==> src/rtl/cic_decimator.sv <==
// CIC decimator for a 1-bit sigma-delta bitstream: ORDER integrators at the input
// rate, ORDER combs at the decimated rate, then scaling with saturation to OUT_W bits.
module cic_decimator #(
    parameter int ORDER      = 3,
    parameter int LOG2_DECIM = 6,
    parameter int OUT_W      = 12
) (
    input  logic             clk,
    input  logic             rst_n,
    input  logic             en,
    input  logic             data_in,
    output logic [OUT_W-1:0] data_out,
    output logic             new_data
);

    localparam int W  = ORDER * LOG2_DECIM + 1;
    localparam int SH = W - 1 - OUT_W;

    localparam logic [0:0] SETTLE = 1'b0;
    localparam logic [0:0] RUN    = 1'b1;

    localparam logic [LOG2_DECIM-1:0] PHASE_LAST  = '1;
    localparam logic [2:0]            SETTLE_LAST = 3'(ORDER - 1);

    logic [W-1:0]            integ   [ORDER];
    logic [W-1:0]            dly     [ORDER];
    logic [W-1:0]            comb_in [ORDER];
    logic [W-1:0]            comb_out;
    logic [W-1:0]            shifted;
    logic [OUT_W-1:0]        sat;
    logic [LOG2_DECIM-1:0]   phase;
    logic [2:0]              settle_cnt;
    logic [0:0]              state;
    logic                    strobe;

    assign strobe = en && (phase == PHASE_LAST);

    // Comb chain is combinational so the result lands in data_out on the strobe edge itself.
    always_comb begin
        comb_out = integ[ORDER-1];
        for (int unsigned k = 0; k < ORDER; k++) begin
            comb_in[k] = comb_out;
            comb_out   = comb_out - dly[k];
        end
    end

    // Only full scale (exactly 2^(W-1)) can reach the bit above OUT_W.
    assign shifted = comb_out >> SH;
    assign sat     = (|shifted[W-1:OUT_W]) ? '1 : shifted[OUT_W-1:0];

    always_ff @(posedge clk) begin
        if (!rst_n) begin
            for (int unsigned k = 0; k < ORDER; k++) begin
                integ[k] <= '0;
                dly[k]   <= '0;
            end
            phase      <= '0;
            settle_cnt <= '0;
            state      <= SETTLE;
            data_out   <= '0;
            new_data   <= 1'b0;
        end else begin
            new_data <= 1'b0;
            if (en) begin
                integ[0] <= integ[0] + {{(W-1){1'b0}}, data_in};
                for (int unsigned k = 1; k < ORDER; k++) begin
                    integ[k] <= integ[k] + integ[k-1];
                end
                phase <= phase + 1'b1;
                if (strobe) begin
                    for (int unsigned k = 0; k < ORDER; k++) begin
                        dly[k] <= comb_in[k];
                    end
                    case (state)
                        SETTLE: begin
                            if (settle_cnt == SETTLE_LAST) begin
                                state <= RUN;
                            end else begin
                                settle_cnt <= settle_cnt + 3'd1;
                            end
                        end
                        default: begin
                            data_out <= sat;
                            new_data <= 1'b1;
                        end
                    endcase
                end
            end
        end
    end

endmodule

==> config.mk <==
export PLATFORM = ihp-sg13g2
export DESIGN_NAME = cic_decimator
export DESIGN_NICKNAME = d
export VERILOG_FILES = /design/src/rtl/cic_decimator.sv
export SDC_FILE = /design/constraint.sdc
export NUM_CORES = 1
export LEC_CHECK = 0
export ABC_AREA = 1
export CORE_MARGIN = 17
export CORE_UTILIZATION = 54
export CTS_BUF_LIST = sg13g2_buf_16
export DETAILED_ROUTE_END_ITERATION = 12
export DONT_BUFFER_PORTS = 1
export GPL_TIMING_DRIVEN = 0
export PLACE_DENSITY = 0.82
export REMOVE_ABC_BUFFERS = 1
export SLEW_MARGIN = 0
export SYNTH_ARGS = -nofsm -noshare
export SYNTH_HDL_FRONTEND = slang
export SYNTH_SLANG_ARGS = --single-unit
==> constraint.sdc <==
create_clock -name clk -period 4.8 [get_ports clk]
set_input_delay 0.24 -clock clk [delete_from_list [all_inputs] [get_ports clk]]
set_output_delay 0.24 -clock clk [all_outputs]
set_load 0.03 [all_outputs]
Word-level counts from Yosys, hierarchy flattened
Memories as Yosys holds them, arrays and structs flattened.
Index checks and enable logic that the tools add are counted.
{ "op_classes": {"add_sub_neg": 8, "n_eq_ne": 2, "muxes": 18, "n_bitwise": 8, "n_reduce_logical": 5} }
{ "op_table": {"columns": ["operator", "count"], "rows": [
  ["$mux 19", 6],
  ["$sub 19x19->19", 3],
  ["$add 19x19->19", 2],
  ["$add 19x1->19", 1],
  ["$mux 12", 1],
  ["$mux 1", 11],
  ["$add 6x1->6 const B", 1],
  ["$eq 6x6->1 const B", 1],
  ["$or 1x1->1", 6],
  ["$reduce_and 3->1", 2],
  ["$reduce_and 4->1", 1],
  ["$add 3x1->3 const B", 1],
  ["$eq 3x2->1 const B", 1],
  ["$not 1->1", 2],
  ["$reduce_and 2->1", 1],
  ["$logic_and 1x1->1", 1]
]} }
{ "totals": {"regBits": 23, "ramBits": 114, "mem_count": 2} }
{ "mem_list": {"columns": ["name", "depth", "width", "read_ports", "rd_ports_with_merged_regs", "wr", "line", "rtl"], "rows": [
  ["dly", 3, 19, 3, 0, 3, "26", "logic [W-1:0] dly [ORDER];"],
  ["integ", 3, 19, 3, 0, 3, "25", "logic [W-1:0] integ [ORDER];"]
]} }

Longest topological paths before layout
Gate-level depths: netlist (run 1).
{ "logic_depth": {"depth_word": 7, "mapped_depth": 37, "depth_no_buf": 36} }

Worst setup path after synthesis (run 1)
Ideal clock, no wire load.
{ "synth_timing": {"kind": "reg-to-reg", "from": "memory integ[0][39] in the netlist's numbering", "to": "register data_out[0]", "setup_ps": 123, "arrival_ps": 2510, "t_required_ps": 4677, "slack_ps": 2167, "path_stages_with_launch": 33, "path_cell_list": "dfrbpq_1 -> buf_8 -> inv_4 -> nand2_2 -> a21oi_2 -> nand2_2 -> nand3_1 -> nand2_2 -> nand3_1 -> nand2_2 -> nand3_1 -> nand2_2 -> nand3_1 -> nand3_1 -> nand3_1 -> nand2_2 -> nand3_1 -> nand2_1 -> nand3_1 -> nand2_1 -> nand2_1 -> xnor2_1 -> xnor2_1 -> nand3_1 -> nand2_2 -> nor2_2 -> nor2_2 -> nand2_2 -> nand2_1 -> nand2_1 -> nand2_2 -> buf_8 -> a21oi_2"} }
{ "synth_lines": {"columns": ["item", "line", "rtl"], "rows": [
  ["start: declaration", "25", null],
  ["end signal: assignment", "83", "data_out <= sat;"],
  ["end: declaration", "12", "output logic [OUT_W-1:0] data_out,"]
]} }

==> flow_summary_export.csv, run 1 <==
group,metric,value,unit
status,status,"finished, violations left",
status,violations,"max-fanout violations",
layout,drive_gt1_share,7.81,%
timing,rsz0062_at_grt,"false",
route,ant_nets,0,
global_route,antenna_found_initial,0,
floorplanning,dieArea,0.0429,mm2
global_route,grt_overflow,0,
run,maxCapViolations,0,
floorplanning,die_y,207,um
worst_setup_path,slowest_stage,"dfrbpq_1",
route,drc,0,
layout,final_nets,1456,
synthesis,synth_area,0.0162,mm2
cts,ctsResizeCount,0,
hold_path,min_path_type,"input port to register",
floorplanning,start_util,55.1,%
global_route,grt_first_pass_wirelength,44400,um
synthesis,synth_cell_types,30,
cts,clockBufferDepth,3,
worst_setup_path,required,4.95,ns
cts,cts_root_buffer,"buf_16",
layout,regArea,0.00671,mm2
floorplanning,die_x,207,um
timing,relSlewSlack,90.2,%
worst_setup_path,path_max_fanout,8,
cts,cts_buffers,49,
placed_design,port_buffers,0,
timing,post-route-period-util,69.7,%
synthesis,synth.yosys.seq_area_share,41.5,%
route,viasPerCell,5.49,
worst_setup_path,crit_path_max_incr_delay,0.23,ns
synthesis,muxShareOfSynthArea,0,%
floorplanning,io_pins,17,
synthesis,synthCells,1267,
timing,final-hold-violation-count,0,
synthesis,synthXorXnorAreaFrac,6.37,%
timing,drv_fanout,1,
global_route,grt_pass1_vias,7732,
synthesis,synth-simple-area-share,32.8,%
floorplanning,nWellTaps,0,
cts,cts_tree,"built",
layout,multi_input_area,0.00828,mm2
floorplanning,placementRows,45,
timing,setup-violations-final,0,
cts,holdBufCountCts,0,
timing,slew_violations,0,
synthesis,yosys_warnings,1,
worst_setup_path,endpoint_kind,"register",
cts,clock_latency,0.29,ns
power,p_per_area,185,mW/mm2
worst_setup_path,cp_data_arrival_time,3.50,ns
synthesis,synth_compound_area_share,12.0,%
cts,cts_sinks,137,
cts,cts.htree.levels,5,
floorplanning,core,0.0294,mm2
synthesis,synth_comb_area_leader,"simple AND/OR/NAND/NOR gates",
worst_setup_path,path_class,"register to register",
worst_setup_path,cp-start-kind,"register",
global_route,grt_max_degree,20,
power,vdd_drop_max,4.41,mV
timing,period_needed,3.34,ns
route,wl_per_cell,18.1,um
timing,finalSetupTns,0,ns
timing,setup_ws,1.46,ns
timing,finClkSkew,0.00521,ns
placed_design,gp_congestion,0.442,
global_route,track_usage,8.42,%
cts,path_clk_slew,0.02,ns
route,first_iter_violations,315,
layout,diodes,0,
synthesis,syn_avg_cell_area,12.8,um2
power,leakage,755,nW
cts,cts_setup_buffers,0,
route,finalWirelength,26300,um
placed_design,dpl.hpwl,18900,um
layout,area_growth,19.8,%
placed_design,place_ws,1.54,ns
layout,fin_util,66.0,%
layout,n_fill_cell,1426,
route,first_pass_iters,4,
timing,clock.fmax,299,MHz
synthesis,synth_seq_cells,137,
route,vias,8005,
timing,worstMarginPinSlew,0.246,ns
[layer usage]
metal / part of all wire (%) / vias up / global-route usage [%] / wire length (um)
Metal1: - / 4339 / - / -
Metal2: 58 / 3463 / 22.8 / 15200
Metal3: 38 / 203 / 12.0 / 10100
Metal4: 4.1 / 0 / 0.0309 / 1090
Metal5: 0 / - / 0 / 0
[Yosys cell counts, drive strengths merged]
master | count | area (um2)
nor3 | 25 | 227
a21oi | 58 | 586
inv | 149 | 824
nand2b | 34 | 314
a22oi | 10 | 108
or2 | 5 | 45.4
a21o | 4 | 50.8
or3 | 1 | 12.7
and2 | 8 | 72.6
nor2 | 114 | 856
o21ai | 132 | 1200
xnor2 | 43 | 624
nand3 | 73 | 662
buf | 44 | 361
tiehi | 1 | 7.26
nand2 | 376 | 2870
xor2 | 28 | 406
nand4 | 2 | 21.8
nor2b | 19 | 172
nand3b | 4 | 50.8
dfrbpq | 137 | 6710
[registers in the layout (all words and copies together), names as in the netlist]
name,count
data_out,12
dly,57
integ,57
new_data,1
phase,6
settle_cnt,3
state,1
[path summary, 6_finish.rpt]
path                                    from                         to  slack (ns)  cells past startpoint
setup / recovery  integ[0][38]$_SDFFCE_PN0P_  data_out[10]$_SDFFE_PN0P_        1.46                     31
hold / removal                         rst_n  integ[0][9]$_SDFFCE_PN0P_        0.05                      2
setup reg to reg  integ[0][38]$_SDFFCE_PN0P_  data_out[10]$_SDFFE_PN0P_        1.46                     31
hold reg to reg     dly[0][40]$_SDFFCE_PN0P_   dly[0][40]$_SDFFCE_PN0P_        0.30                      2
[logic make-up (layout without fill, tap and decap cells)]
| logic type | after synthesis | count (layout) |
|---|---|---|
| buf+inv | 193 | 249 |
| other cells | 1 | 137 |
| flops | 137 | 137 |
| simple gates | 661 | 661 |
| compound gates | 204 | 204 |
| xor+xnor | 71 | 71 |
[worst max-delay path, delay by kind of cell (launching register included)]
kind	cells	cell delay [ns]
DFF	1	0.23
AOI/OAI and AO/OA	2	0.19
xor gates and xnor gates	2	0.30
and+or+nand+nor	25	2.16
buffers and inverters	2	0.33
[final cells by class]
class                           count  share of cell area, %
Inverter                          149                   4.25
Timing Repair Buffer               42                   1.57
Clock buffer                       49                   11.5
Clock inverter                      9                  0.253
Multi-Input combinational cell    936                   42.7
Tie cell                          137                   5.13
Sequential cell                   137                   34.6
[where the power goes]
group          internal, mW  switching, mW
clock                  1.48          0.500
combinational       0.00725         0.0336
sequential             1.55        0.00211
total                  3.04          0.535
[placed cells by master (no fill, tap or decap), drive strengths merged, types with 8 or more instances in the layout]
master,Yosys,final
o21ai,132,132
xor2,28,28
a22oi,10,10
and2,8,8
nand2b,34,34
buf,44,91
tiehi,1,137
dfrbpq,137,137
nand3,73,73
nor2b,19,19
inv,149,158
nor3,25,25
nand2,376,376
nor2,114,114
a21oi,58,58
xnor2,43,43
[metrics by stage]
step	cell area (um2)	power [mW]	hold slack [ns]	instances
after floorplan	16800	1.59	0.261	1359
after global placement	16800	1.60	0.274	1359
after detailed placement	17100	1.60	0.287	1401
after CTS	19400	3.59	0.0389	1459
after global routing	19400	3.66	0.0323	1459
final	19400	3.58	0.0493	1459
Note: power is estimated with default switching activity, not from simulation.
==> inputs of run 2 (changes only) <==
Clock period 4.8 ns to 3.3 ns, I/O delays scaled along.
==> flow_summary_export.csv, run 2 (same netlist as run 1, synthesis figures left out) <==
group,metric,value,unit
layout,layout_commonest_cell,"nand2_1",
route,viasPerCell,5.49,
route,vias,8248,
global_route,track_usage,8.50,%
worst_setup_path,crit_end,"data_out[10]$_SDFFE_PN0P_",
cts,cts_root_buffer,"buf_16",
floorplanning,io_pins,17,
timing,relSlewSlack,89.6,%
power,seq_power_share,43.4,%
route,wl_per_cell,18.5,um
route,ant_nets,0,
power,swShare,15.1,%
worst_setup_path,critPathLaunch,"dly[0][1]$_SDFFCE_PN0P_",
power,p_clk_share,55.3,%
layout,area_growth,22.4,%
global_route,grt_pass1_vias,7754,
floorplanning,core,0.0294,mm2
worst_setup_path,reg2regPathDepth,33,
cts,clock_latency,0.29,ns
placed_design,dpl.cell_count,1401,
floorplanning,start_util,55.1,%
layout,diodes,0,
layout,top_regs,"dly x57, integ x57, data_out x12",
global_route,grt_overflow,0,
placed_design,placed_area,0.0171,mm2
layout,drive_gt1_share,8.85,%
route,first_pass_iters,4,
layout,n_fill_cell,1390,
timing,clock.fmax,322,MHz
layout,final_area,0.0198,mm2
floorplanning,nWellTaps,0,
floorplanning,placementRows,45,
worst_setup_path,crit_path_max_incr_delay,0.19,ns
worst_setup_path,path_max_fanout,8,
status,violations,"max-fanout violations",
timing,finClkSkew,0.00567,ns
global_route,grt_max_degree,17,
power,power.internal,4.43,mW
floorplanning,die_y,207,um
worst_setup_path,path_class,"register to register",
placed_design,place_ws,0.0385,ns
worst_setup_path,timing.rr.end,"data_out[10]$_SDFFE_PN0P_",
hold_path,min_path_type,"input port to register",
timing,post-route-period-util,94.0,%
route,drc,0,
worst_setup_path,critPathBufInv,4,
placed_design,dpl.hpwl,18900,um
cts,cts_sinks,137,
cts,cts_tree,"built",
timing,period_needed,3.10,ns
power,power.switching,0.785,mW
worst_setup_path,slowest_stage,"dfrbpq_2",
power,report.power.total,5.21,mW
timing,final-hold-violation-count,0,
route,first_iter_violations,399,
worst_setup_path,cp_num_cells,33,
floorplanning,dieArea,0.0429,mm2
cts,cts.htree.levels,5,
worst_setup_path,cp_data_arrival_time,3.26,ns
timing,setup-violations-final,0,
worst_setup_path,required,3.46,ns
power,p_comb_share,1.3,%
worst_setup_path,r2r_start,"dly[0][1]$_SDFFCE_PN0P_",
route,finalWirelength,27800,um
power,vdd_drop_max,4.90,mV
worst_setup_path,endpoint_kind,"register",
global_route,grt_first_pass_wirelength,44600,um
worst_setup_path,path_common_cell,"nand2_2",
status,status,"finished, violations left",
timing,setup_ws,0.198,ns
hold_path,whs_path_depth,2,
layout,fin_util,67.4,%
placed_design,gp_congestion,0.442,
global_route,antenna_found_initial,0,
layout,finalNonFillerCells,1502,
timing,slew_violations,0,
run,maxCapViolations,0,
power,leakage,736,nW
timing,drv_fanout,1,
cts,clockBufferDepth,3,
cts,cts_buffers,49,
layout,most-common-layout-cells,"nand2_1, inv_1, tiehi",
cts,path_clk_slew,0.02,ns
worst_setup_path,cp-start-kind,"register",
worst_setup_path,cp_top_family,"simple AND/OR/NAND/NOR gates",
timing,worstMarginPinSlew,0.260,ns
placed_design,port_buffers,0,
layout,final_nets,1499,
worst_setup_path,rrSetupSlack,0.20,ns
power,p_per_area,263,mW/mm2
floorplanning,die_x,207,um
## run 2: layer usage
| layer | GRT usage (%) | wire (um) |
|---|---|---|
| Metal2 | 22.9 | 16000 |
| Metal3 | 12.2 | 10500 |
| Metal4 | 0.0309 | 1300 |
| Metal5 | 0 | 0 |
## run 2: worst min path at each step
stage	from	to	slack [ns]
3_3_place_gp	settle_cnt[2]$_SDFFE_PN0P_	settle_cnt[2]$_SDFFE_PN0P_	0.27
2_1_floorplan	rst_n	integ[0][9]$_SDFFCE_PN0P_	0.25
5_1_grt	en	phase[0]$_SDFFE_PN0P_	0.02
4_1_cts	en	phase[0]$_SDFFE_PN0P_	0.01
3_5_place_dp	rst_n	data_out[9]$_SDFFE_PN0P_	0.28
6_report	en	phase[0]$_SDFFE_PN0P_	0.02
## run 2: through the flow
stage          setup TNS [ns]  hold WS [ns]
6_report                    0        0.0153
5_1_grt                 -1.35        0.0173
4_1_cts                     0       0.00952
3_5_place_dp                0         0.277
3_3_place_gp            -2.20         0.274
2_1_floorplan               0         0.251
## run 2: power by group through the flow
stage | Combinational [mW] | Sequential, mW | Clock, mW
2_1_floorplan | 0.0376 | 2.28 | 0
5_1_grt | 0.0775 | 2.26 | 2.99
6_report | 0.0671 | 2.26 | 2.88
3_3_place_gp | 0.0472 | 2.28 | 0
4_1_cts | 0.0623 | 2.26 | 2.90
3_5_place_dp | 0.0571 | 2.28 | 0
## run 2: layout make-up
class,count,area [um2],share of cell area [%]
clock buffers,49,2220,11.2
clock inverters,9,49.0,0.247
inverters,149,831,4.19
multi-input cells,936,8320,42.0
flip-flops and latches,137,6720,33.9
tie cells,137,994,5.02
repair buffers,85,677,3.42
## run 2: worst register-to-register path, delay by kind of cell (launching register included)
kind	cells	stage delay (ns)
buf+inv	4	0.30
xor+xnor	2	0.27
simple gates	25	2.11
flops	1	0.19
compound gates	2	0.11
## run 2: timing repair
item | in CTS | in global routing
setup buffers | 0 | 37
setup endpoints to repair | 8 | 12
hold endpoints to repair | 17 | 0
gates resized for setup | 1 | 23
hold buffers | 3 | 0
pin swaps | 0 | 19
==> inputs of run 3 (changes only) <==
Settings changed: CORE_UTILIZATION 54 to 50, PLACE_DENSITY 0.82 to 0.78.
==> flow_summary_export.csv, run 3 (same netlist as run 1, synthesis figures left out) <==
group,metric,value,unit
status,status,"finished, violations left",
status,violations,"max-fanout violations",
timing,finalSetupTns,0,ns
global_route,track_usage,7.86,%
worst_setup_path,timing.rr.end,"data_out[6]$_SDFFE_PN0P_",
placed_design,gp_congestion,0.441,
worst_setup_path,cp_num_cells,34,
timing,setup-violations-final,0,
placed_design,port_buffers,0,
timing,setup_ws,0.279,ns
cts,clock_latency,0.29,ns
route,first_pass_iters,5,
layout,area_growth,20.7,%
route,finalWirelength,26300,um
global_route,grt_max_degree,18,
worst_setup_path,critPathLaunch,"integ[0][39]$_SDFFCE_PN0P_",
cts,cts_buffers,49,
floorplanning,die_x,214,um
route,wl_metal2,15300,um
route,wl_per_cell,17.9,um
worst_setup_path,critPathBufInv,2,
worst_setup_path,required,3.47,ns
cts,cts_tree,"built",
worst_setup_path,reg2regPathDepth,34,
timing,drv_fanout,1,
power,vdd_drop_max,7.40,mV
global_route,grt_pass1_vias,7621,
layout,top_regs,"dly x57, integ x57, data_out x12",
route,vias,7973,
timing,slew_violations,0,
worst_setup_path,slowest_stage,"dfrbpq_2",
route,wl_metal4,734,um
worst_setup_path,crit_end,"data_out[6]$_SDFFE_PN0P_",
timing,finClkSkew,0.0160,ns
timing,period_needed,3.02,ns
worst_setup_path,endpoint_kind,"register",
cts,cts_root_buffer,"buf_16",
worst_setup_path,r2r_start,"integ[0][39]$_SDFFCE_PN0P_",
worst_setup_path,cp_data_arrival_time,3.19,ns
layout,fin_util,61.3,%
route,drc,0,
global_route,antenna_found_initial,0,
layout,layout_commonest_cell,"nand2_1",
placed_design,place_ws,0.0488,ns
timing,relSlewSlack,89.5,%
layout,final_nets,1470,
global_route,grt_first_pass_wirelength,43800,um
hold_path,min_path_type,"input port to register",
run,maxCapViolations,0,
worst_setup_path,path_max_fanout,6,
placed_design,dpl.cell_count,1400,
worst_setup_path,rrSetupSlack,0.28,ns
worst_setup_path,path_common_cell,"nand2_2",
layout,drive_gt1_share,8.42,%
layout,finalNonFillerCells,1473,
layout,diodes,0,
floorplanning,io_pins,17,
cts,clockBufferDepth,3,
route,routed-wl-metal3,10300,um
floorplanning,core,0.0319,mm2
route,viasPerCell,5.41,
floorplanning,die_y,214,um
floorplanning,nWellTaps,0,
timing,post-route-period-util,91.6,%
cts,cts_sinks,137,
timing,whs,0.0154,ns
worst_setup_path,crit_path_max_incr_delay,0.23,ns
timing,worstMarginPinSlew,0.264,ns
route,ant_nets,0,
global_route,grt_overflow,0,
route,first_iter_violations,370,
floorplanning,placementRows,47,
floorplanning,dieArea,0.0458,mm2
cts,cts.htree.levels,5,
power,p_per_area,266,mW/mm2
layout,most-common-layout-cells,"nand2_1, inv_1, tiehi",
floorplanning,start_util,50.8,%
timing,clock.fmax,331,MHz
cts,path_clk_slew,0.02,ns
timing,final-hold-violation-count,0,
worst_setup_path,cp_top_family,"simple AND/OR/NAND/NOR gates",
worst_setup_path,path_class,"register to register",
worst_setup_path,cp-start-kind,"register",
power,leakage,899,nW
placed_design,dpl.hpwl,18700,um
-- run 3: cell types whose count changed in the layout (fill, tap and decap cells not counted), moves of 2 or more --
cell	change
dfrbpq_2	-2
dfrbpq_1	+2
nand2_2	-6
nand2_1	+6
buf_1	-27
dlygate4sd3_1	-2
-- run 3: layout make-up --
class	count	area (um2)
clock inverter	9	49.0
fill	1655	12400
sequential	137	6720
tie	137	994
timing repair buffer	56	434
clock buffer	49	2220
multi-input combinational	936	8300
inverter	149	826
-- run 3: power breakdown --
part / switching [mW] / internal, mW / total (mW)
registers: 0.00305 / 2.26 / 2.26
clock network: 0.724 / 2.15 / 2.88
logic: 0.0525 / 0.0116 / 0.0642
total: 0.780 / 4.43 / 5.21
-- run 3: repair_timing --
item                                    CTS  global route
setup buffers                             0            11
endpoints found under the setup margin    0            12
hold endpoints to repair                 17             0
hold buffers                              1             0
resized for setup                         0            12
-- run 3: metrics by stage --
stage | total power, mW | area [um2]
floorplan | 2.31 | 16800
global placement | 2.32 | 16800
detailed placement | 2.33 | 17100
CTS | 5.22 | 19400
global route | 5.32 | 19500
finish | 5.21 | 19500
-- run 3: worst min-delay path by stage --
stage,startpoint,endpoint,slack (ns),depth (start not counted)
finish,en,phase[0]$_SDFFE_PN0P_,0.02,2
global route,en,phase[0]$_SDFFE_PN0P_,0.02,2
CTS,en,phase[0]$_SDFFE_PN0P_,0.003,2
detailed placement,settle_cnt[2]$_SDFFE_PN0P_,settle_cnt[2]$_SDFFE_PN0P_,0.28,1
global placement,rst_n,settle_cnt[2]$_SDFFE_PN0P_,0.28,2
floorplan,rst_n,integ[0][9]$_SDFFCE_PN0P_,0.25,2
-- run 3: per-layer routing --
metal / track usage (%) / vias to the layer above / share of wire [%]
Metal1: - / 4376 / -
Metal5: 0 / - / 0
Metal2: 21.1 / 3446 / 58
Metal4: 0 / 0 / 2.8
Metal3: 11.4 / 151 / 39
